**config.mk**
```make
export PLATFORM = asap7
export DESIGN_NAME = ctrl_pipeline
export DESIGN_NICKNAME = d
export VERILOG_FILES = /design/src/rtl/ctrl_pipeline.sv
export SDC_FILE = /design/constraint.sdc
export NUM_CORES = 1
export LEC_CHECK = 0
export CORE_ASPECT_RATIO = 2
export CORE_MARGIN = 2
export CORE_UTILIZATION = 65
export CORNER = BC
export DETAILED_ROUTE_END_ITERATION = 6
export DONT_BUFFER_PORTS = 1
export PLACE_DENSITY = 0.85
export SYNTH_ARGS = -nofsm -noshare
export SYNTH_HDL_FRONTEND = slang
export SYNTH_SLANG_ARGS = --single-unit
```
**constraint.sdc**
```tcl
# times in ps, capacitances in fF
create_clock -name clk -period 641 [get_ports clk]
set_input_delay 128.2 -clock clk [delete_from_list [all_inputs] [get_ports clk]]
set_output_delay 128.2 -clock clk [all_outputs]
set_load 3 [all_outputs]
```
**src/rtl/ctrl_pipeline.sv**
```systemverilog
// ctrl_pipeline: ID/EX, EX/MEM, MEM/WB control stages with load-use stall, branch flush,
// operand forwarding selects and saturating stall/flush counters.
module ctrl_pipeline #(
  parameter int REG_AW = 5,
  parameter int CNT_W  = 16
) (
  input  logic              clk,
  input  logic              rst,
  input  logic              id_valid,
  input  logic              id_reg_write,
  input  logic              id_mem_write,
  input  logic              id_branch,
  input  logic              id_alu_src,
  input  logic              id_result_src,
  input  logic [1:0]        id_alu_op,
  input  logic [REG_AW-1:0] id_rs1,
  input  logic [REG_AW-1:0] id_rs2,
  input  logic [REG_AW-1:0] id_rd,
  input  logic              ex_zero,
  output logic              stall_fd,
  output logic              flush_d,
  output logic              pc_src,
  output logic              ex_alu_src,
  output logic [1:0]        ex_alu_op,
  output logic              mem_mem_write,
  output logic              wb_reg_write,
  output logic              wb_result_src,
  output logic [REG_AW-1:0] wb_rd,
  output logic [1:0]        fwd_a,
  output logic [1:0]        fwd_b,
  output logic [CNT_W-1:0]  stall_cnt,
  output logic [CNT_W-1:0]  flush_cnt
);
  typedef struct packed {
    logic              valid;
    logic              reg_write;
    logic              mem_write;
    logic              branch;
    logic              alu_src;
    logic              result_src;
    logic [1:0]        alu_op;
    logic [REG_AW-1:0] rs1;
    logic [REG_AW-1:0] rs2;
    logic [REG_AW-1:0] rd;
  } e_t;
  typedef struct packed {
    logic              valid;
    logic              reg_write;
    logic              mem_write;
    logic              result_src;
    logic [REG_AW-1:0] rd;
  } mw_t;
  e_t               e_q, e_d;
  mw_t              m_q, m_d, w_q;
  logic [CNT_W-1:0] stall_cnt_q, stall_cnt_d, flush_cnt_q, flush_cnt_d;
  function automatic logic [1:0] fwd_sel(input logic [REG_AW-1:0] rs);
    return (m_q.valid && m_q.reg_write && m_q.rd != '0 && m_q.rd == rs) ? 2'b10 :
           (w_q.valid && w_q.reg_write && w_q.rd != '0 && w_q.rd == rs) ? 2'b01 : 2'b00;
  endfunction
  always_comb begin
    stall_fd    = id_valid && e_q.valid && e_q.result_src && e_q.rd != '0 &&
                  (e_q.rd == id_rs1 || e_q.rd == id_rs2);
    pc_src      = e_q.valid && e_q.branch && ex_zero;
    flush_d     = pc_src;
    e_d         = (stall_fd || flush_d) ? '0 :
                  {id_valid, id_reg_write, id_mem_write, id_branch, id_alu_src, id_result_src,
                   id_alu_op, id_rs1, id_rs2, id_rd};
    m_d         = {e_q.valid, e_q.reg_write, e_q.mem_write, e_q.result_src, e_q.rd};
    stall_cnt_d = stall_cnt_q + CNT_W'(stall_fd && !(&stall_cnt_q));
    flush_cnt_d = flush_cnt_q + CNT_W'(flush_d && !(&flush_cnt_q));
    fwd_a       = fwd_sel(e_q.rs1);
    fwd_b       = fwd_sel(e_q.rs2);
  end
  always_ff @(posedge clk or posedge rst)
    if (rst) begin
      e_q         <= '0;
      m_q         <= '0;
      w_q         <= '0;
      stall_cnt_q <= '0;
      flush_cnt_q <= '0;
    end else begin
      e_q         <= e_d;
      m_q         <= m_d;
      w_q         <= m_q;
      stall_cnt_q <= stall_cnt_d;
      flush_cnt_q <= flush_cnt_d;
    end
  assign ex_alu_src    = e_q.valid && e_q.alu_src;
  assign ex_alu_op     = e_q.valid ? e_q.alu_op : 2'b00;
  assign mem_mem_write = m_q.valid && m_q.mem_write;
  assign wb_reg_write  = w_q.valid && w_q.reg_write;
  assign wb_result_src = w_q.valid && w_q.result_src;
  assign wb_rd         = w_q.valid ? w_q.rd : '0;
  assign stall_cnt     = stall_cnt_q;
  assign flush_cnt     = flush_cnt_q;
endmodule

```
# --- After elaboration in Yosys (flattened, before gate mapping) ---
# Cells that the tools add are included.
totals:
  input_bits: 26
  wordCells: 64
  register_bits: 72
  out_inout_bits: 50
op_classes:
  n_addsub: 2
  n_reduce_logical: 28
  muxes: 7
  eq_ne: 6
op_table:
  columns: ["op", "n"]
  rows:
  - ["16-bit by 1-bit adder with 16-bit output", 2]
  - ["16-bit AND reduction", 2]
  - ["5-bit equality test", 6]
  - ["23-bit two-way mux", 1]
  - ["1-bit logical AND", 19]
  - ["5-bit nonzero test", 3]
  - ["2-bit two-way mux", 3]
  - ["5-bit two-way mux", 1]
  - ["1-bit zero test", 2]
  - ["1-bit logical OR", 2]
  - ["1-bit two-way mux", 2]

# --- Logic depth before layout (Yosys ltp) ---
# Gate-level depths: netlist of run 1.
logic_depth:
  ltp_word: 6
  ltp_mapped: 6

# --- Worst setup path before layout of run 1 ---
# No wires, ideal clock.
synth_path:
  kind: "input to output"
  from: "input port id_rs2[2]"
  to: "output port stall_fd"
  required_ps: 512.8
  path_stages: 4
  path_slack_ps: 284.9
  t_arrival_ps: 227.9
  cell_sequence: "XNOR2x2 -> OR5x1 -> NAND2x1 -> AND2x2"
synth_via:
  elab_chain_cells: 3
synth_lines:
  columns: ["element", "line", "source"]
  rows:
  - ["start: declaration", "17", "input logic [REG_AW-1:0] id_rs2,"]
  - ["5-bit equality test", "62", "(e_q.rd == id_rs1 || e_q.rd == id_rs2);"]
  - ["1-bit logical OR", "62", null]
  - ["1-bit logical AND", "61", "stall_fd = id_valid && e_q.valid && e_q.result_src && e_q.rd != '0 &&"]
  - ["end: declaration", "20", "output logic stall_fd,"]
# No other way between the ends.

# --- Worst setup path after layout of run 1 ---
# Ends and elaborated chain as after synthesis.

==> results.md, run 1 <==
* Run status: finished clean
* Core area at 74.80 sq um
* Maximum VDD drop at 1755 uV
* Cts hold-fix bufs at 0
* Clock Skew at 2.563 ps
* Clock latency on the worst-skew pair at 46 ps
* # IOs at 76
* Cell taking the most area after synthesis: DFFASRHQNx1
* Unrepaired setup endpoints after global routing: no
* Post-Layout Inst Area at 57.75 sq um
* Largest cells by area after synthesis: DFFASRHQNx1 54%, XNOR2x2 12%, INVx1 5.0%
* Place WS at 248.0 ps
* Relative slew slack at 23.25%
* Post CTS Setup Buffer Count at 0
* Largest net degree at the start of global routing at 73
* Clock root buffer: BUFx4
* Post-detailed-routing wire length at 911 um
* Post-detail-place hpwl at 752.1 um
* Drt first pass iters at 4
* Reg2Reg Setup Slack at 362 ps
* Worst EP required at 513 ps
* Max-slew violations at 0
* Synth Flop Type: DFFASRHQNx1
* Maximum clock path buffer count at 2
* DR iter-0 viols at 102
* FF+latch count, synth at 72
* Vias in the first global route at 2875
* Max-Cap Viols at 0
* Die width at 10.23 um
* Diode count at 0
* Ys Warns at 1
* Startpoint types: primary input
* Fraction of layout cells with a size suffix above 1 at 26.60%
* R2R cell count at 5
* Worst R2R Start: e_q[4]
* Min Tclk post-route at 394.8 ps
* Fin cells at 481
* Clock Pin Slew Worst Setup and Hold Paths at 16 ps
* Number of nets still failing antenna checks after routing at 0
* Synthesis-to-layout area growth at 14.35%
* CP endpoint kind: output port
* GR Util All Layers at 6.723%
* Critical path type: in2out
* Vias per Instance at 5.929
* First-pass GRT wire length at 1391 um
* Yosys top cell area share at 54.04%
* Hold Fails Final Rpt at 0
* Syn Area/Cell at 0.1629 sq um
* Worst Tran Pin Value at 245.6 ps
* Detail-routed net length per standard cell at 1.894 um
* PwrDens at 6769 nW/um^2
* Final setup viols at 0
* CP arrival at 267 ps
* Achievable frequency at 2533 MHz
* Cells after Synth at 310
* I/O Buffers at 0
* Worst hold slack at 29.63 ps
* Rows at 45
* TritonCTS clock tree: built
* Vias post-DR at 2852
* Full die area at 168.5 sq um
* Post-Route Setup TNS at 0 ps
* # resized after CTS at 0
* Seq/Total Area, Yosys at 54.04%
* Unique masters post-synth at 27
* Period utilization at 61.59%
* DP Area at 55.80 sq um
* GPL Wtd Cong at 0.6079
* Leakage at 27.96 nW
* Fraction of registers with async set or reset after synthesis at 100.0%
* Reg2Reg Capture Point: e_q[9]
* Initial Util at 67.52%
* Hold Path Depth at 1
* DRC violations left at 0
* Worst hold path class: reg2reg
* Die Span Y at 16.46 um
* Final WS setup at 246.2 ps
* Worst Hold Endpoint: m_q[6]
* Max H-tree Level at 3
* Net count, final at 412
* Fillers at 360
* Placed Instances at 465
* Critical path peak fanout at 16
* Clock buffer count from CTS at 9
* Total gr overflow at 0
* Startpoint of the worst hold path: e_q[20]
* Clk sink count at 72
* Mapped cell area at 50.51 sq um
-- Yosys cell counts (all sizes together) (3+ instances only) --
library cell and number:
NAND2 6, AND4 7, OR4 15, AOI21 5, BUF 6, AND3 10
DFFASRHQN 72, XOR2 10, OR3 4, OAI21 3, AND5 3, OR5 7
INV 58, NOR2 23, XNOR2 41, AND2 28, OR2 3
-- worst max-delay path, stage by stage --
cell and delay [ps]:
XNOR2x2 22, OR5x1 35, NAND2x1 49, AND2x2 29
-- how the worst max path moves through the flow --
stage / start / end / slack (ps) / depth (start not counted)
detailed placement: id_rs2[2] / stall_fd / 248 / 4
CTS: id_rs2[2] / stall_fd / 248 / 4
floorplan: id_rs2[2] / stall_fd / 285 / 4
global placement: id_rs2[2] / stall_fd / 248 / 4
finish: id_rs2[2] / stall_fd / 246 / 4
global route: id_rs2[2] / stall_fd / 244 / 4
-- routing by layer --
metal / part of all wire (%) / vias to the layer above / wire length [um] / GRT usage, %
M1: - / 1052 / - / -
M2: 25 / 1551 / 229 / 9.871
M3: 55 / 194 / 497 / 15.03
M4: 12 / 55 / 110 / 4.132
M5: 8.1 / 0 / 74 / 3.738
M6: 0 / 0 / 0 / 0
M7: 0 / - / 0 / 0
-- cell families (layout without fill, tap and decap cells) --
| group | after synthesis | in the layout | share of synthesized area, % |
|---|---|---|---|
| flip-flops | 72 | 72 | 54.04 |
| other | 1 | 72 | 0.08661 |
| XOR/XNOR | 51 | 51 | 16.25 |
| AND/OR/NAND/NOR | 106 | 106 | 19.72 |
| buffers and inverters | 64 | 74 | 5.918 |
| AO/OA/AOI/OAI | 16 | 16 | 3.984 |
-- area by class of cell --
class                           instances  area, sq um  share of cell area (%)
Multi-Input combinational cell        173        20.18                   34.94
Tie cell                               72        3.149                   5.453
Sequential cell                        72        27.29                   47.26
Tap cell                               90        2.624                   4.544
Clock inverter                          1      0.07290                  0.1262
Inverter                               58        2.552                   4.418
Clock buffer                           15        1.881                   3.257
-- per-stage QoR --
| step | total power, mW | utilization, % |
|---|---|---|
| 5_1_grt | 0.4018 | 77.21 |
| 4_1_cts | 0.3921 | 77.21 |
| 2_1_floorplan | 0.2572 | - |
| 3_5_place_dp | 0.2659 | 74.60 |
| 3_3_place_gp | 0.2640 | 74.60 |
| 6_report | 0.3909 | 77.21 |
-- layout by cell type, fill, tap and decap left out, types with 3 or more instances in the layout --
cell,n
AND2x2,28
AND3x1,10
AND4x1,7
AND5x1,3
AOI21x1,5
BUFx4,9
DFFASRHQNx1,72
INVx1,57
NAND2x1,6
NOR2x1,23
OAI21x1,3
OR2x2,3
OR3x1,3
OR4x1,13
OR5x1,7
TIEHIx1,72
XNOR2x2,39
XOR2x2,10
-- sequential cells by signal, indices dropped and copies added (netlist names) --
register and count:
stall_cnt 16, e_q 23, w_q 8, m_q 9, flush_cnt 16
-- report_power, final --
group	leakage, nW	switching, mW	internal [mW]
sequential	8.53	0.0201	0.159
clock	1.58	0.0558	0.0730
combinational	17.9	0.0472	0.0360
Note: power is estimated with default switching activity, not from simulation.
==> run 2, diff against run 1 <==
CORE_UTILIZATION = 63   (was 65)
PLACE_DENSITY = 0.82   (was 0.85)
clock period = 380 ps   (was 641 ps; I/O delays follow)
==> results.md, run 2 (synthesis gave the netlist of run 1 again) <==
* Run status: finished clean (unchanged)
* Leakage at 27.73 nW (was 27.96 nW)
* Unrepaired setup endpoints after global routing: no (unchanged)
* R2R cell count at 6 (was 5)
* Period utilization at 80.18%
* Number of nets still failing antenna checks after routing at 0 (unchanged)
* Final WS setup at 75.33 ps (was 246.2 ps)
* Initial Util at 64.92% (was 67.52%)
* Diode count at 0 (unchanged)
* Max H-tree Level at 3 (unchanged)
* Max-Cap Viols at 0 (unchanged)
* Max-slew violations at 0 (unchanged)
* Startpoint types: flop (was primary input)
* Min Tclk post-route at 304.7 ps
* Post-detail-place hpwl at 741.1 um (was 752.1 um)
* Detail-routed net length per standard cell at 1.881 um (was 1.894 um)
* GR Util All Layers at 6.459% (was 6.723%)
* Vias in the first global route at 2815 (was 2875)
* Full die area at 172.1 sq um (was 168.5 sq um)
* Relative slew slack at 25.26% (was 23.25%)
* DR iter-0 viols at 76 (was 102)
* Die Span Y at 16.66 um (was 16.46 um)
* Clock latency on the worst-skew pair at 46 ps (about the same)
* Maximum clock path buffer count at 2 (unchanged)
* Post-Route Setup TNS at 0 ps (unchanged)
* First-pass GRT wire length at 1396 um (was 1391 um)
* Final core utilization at 73.93% (was 77.21%)
* Drt first pass iters at 4 (unchanged)
* Die width at 10.33 um (was 10.23 um)
* Final setup viols at 0 (unchanged)
* Rows at 46 (was 45)
* M4 Routed Length at 109 um (was 110 um)
* Most flops, register: e_q (unchanged)
* Place WS at 106.6 ps (was 248.0 ps)
* Hold Fails Final Rpt at 0 (unchanged)
* Clock Skew at 2.629 ps (was 2.563 ps)
* Vias per Instance at 5.909 (was 5.929)
* Commonest cells after routing, fill and taps aside: 72 x DFFASRHQNx1, 72 x TIEHIx1, 57 x INVx1, 39 x XNOR2x2, 28 x AND2x2 (unchanged)
* CP arrival at 229 ps (was 267 ps)
* # IOs at 76 (unchanged)
* Max FFs per register at 23 (unchanged)
* DP Area at 55.94 sq um (was 55.80 sq um)
* Hold Path Depth at 1 (unchanged)
* Post-detailed-routing wire length at 905 um (was 911 um)
* WL M3 at 486 um (was 497 um)
* Critical path type: reg2out (was in2out)
* PwrDens at 10970 nW/um^2 (was 6769 nW/um^2)
* Cts hold-fix bufs at 0 (unchanged)
* Total gr overflow at 0 (unchanged)
* Clock root buffer: BUFx4 (unchanged)
* Core area at 77.80 sq um (was 74.80 sq um)
* CP endpoint kind: output port (unchanged)
* Reg2Reg Setup Slack at 117 ps (was 362 ps)
* Synthesis-to-layout area growth at 13.89% (was 14.35%)
* Clk sink count at 72 (unchanged)
* Worst Tran Pin Value at 239.2 ps (was 245.6 ps)
* Largest net degree at the start of global routing at 73 (unchanged)
* I/O Buffers at 0 (unchanged)
* Achievable frequency at 3282 MHz
* Reg2Reg Capture Point: e_q[9] (unchanged)
* Worst R2R Start: e_q[4] (unchanged)
* Wl on M2 at 230 um (was 229 um)
* Clock Pin Slew Worst Setup and Hold Paths at 16 ps (about the same)
* Fraction of layout cells with a size suffix above 1 at 26.22% (was 26.60%)
* GPL Wtd Cong at 0.5790 (was 0.6079)
* Post-Layout Inst Area at 57.52 sq um (was 57.75 sq um)
* Net count, final at 413 (was 412)
* Maximum VDD drop at 2409 uV (was 1755 uV)
* Startpoint of the worst hold path: id_rd[1] (was e_q[20])
* Total power at 0.6307 mW (was 0.3909 mW)
* Post CTS Setup Buffer Count at 0 (unchanged)
* Worst hold path class: in2reg (was reg2reg)
* # resized after CTS at 0 (unchanged)
* Crit. Startpoint: e_q[4] (was id_rs2[2])
* Worst Hold Endpoint: e_q[1] (was m_q[6])
* Vias post-DR at 2842 (was 2852)
* DRC violations left at 0 (unchanged)
* Critical path peak fanout at 11 (was 16)
* Worst EP required at 304 ps (was 513 ps)
* Clock buffer count from CTS at 9 (unchanged)
* TritonCTS clock tree: built (unchanged)
## run 2: routing by layer
metal,global-route usage [%],vias up,share of wire (%)
M1,-,1053,-
M2,9.142,1543,25
M3,13.97,189,54
M4,4.323,57,12
M5,4.232,0,8.7
M6,0,0,0
M7,0,-,0
## run 2: layout make-up
| cell class | instances | area [sq um] |
|---|---|---|
| clock buffers | 13 | 1.575 |
| fillers | 402 | 20.28 |
| inverters | 58 | 2.552 |
| multi-input cells | 173 | 20.18 |
| flip-flops and latches | 72 | 27.29 |
| well taps | 92 | 2.683 |
| tie cells | 72 | 3.149 |
| repair buffers | 1 | 0.08748 |
## run 2: stage by stage
stage	hold WS [ps]	cells
floorplan	30.83	381
global placement	31.14	468
detailed placement	31.35	468
CTS	28.31	481
global route	26.38	481
finish	29.28	481
## run 2: worst max path at each step
stage | depth (start not counted) | slack (ps) | to
after floorplan | 4 | 128 | stall_fd
after global placement | 6 | 108 | e_q[5]
after detailed placement | 6 | 107 | e_q[4]
after CTS | 4 | 76 | stall_fd
after global routing | 4 | 70 | stall_fd
final | 4 | 75 | stall_fd
## run 2: power by group
group | internal, mW | leakage, nW | total (mW) | switching, mW
clock | 0.101 | 1.26 | 0.188 | 0.0872
combinational | 0.0611 | 17.9 | 0.140 | 0.0793
sequential | 0.268 | 8.53 | 0.302 | 0.0342
## run 2: worst max-delay path: stages, from the launching register on
cell,delay (ps)
DFFASRHQNx1,55
XNOR2x2,31
OR5x1,35
NAND2x1,33
AND2x2,26
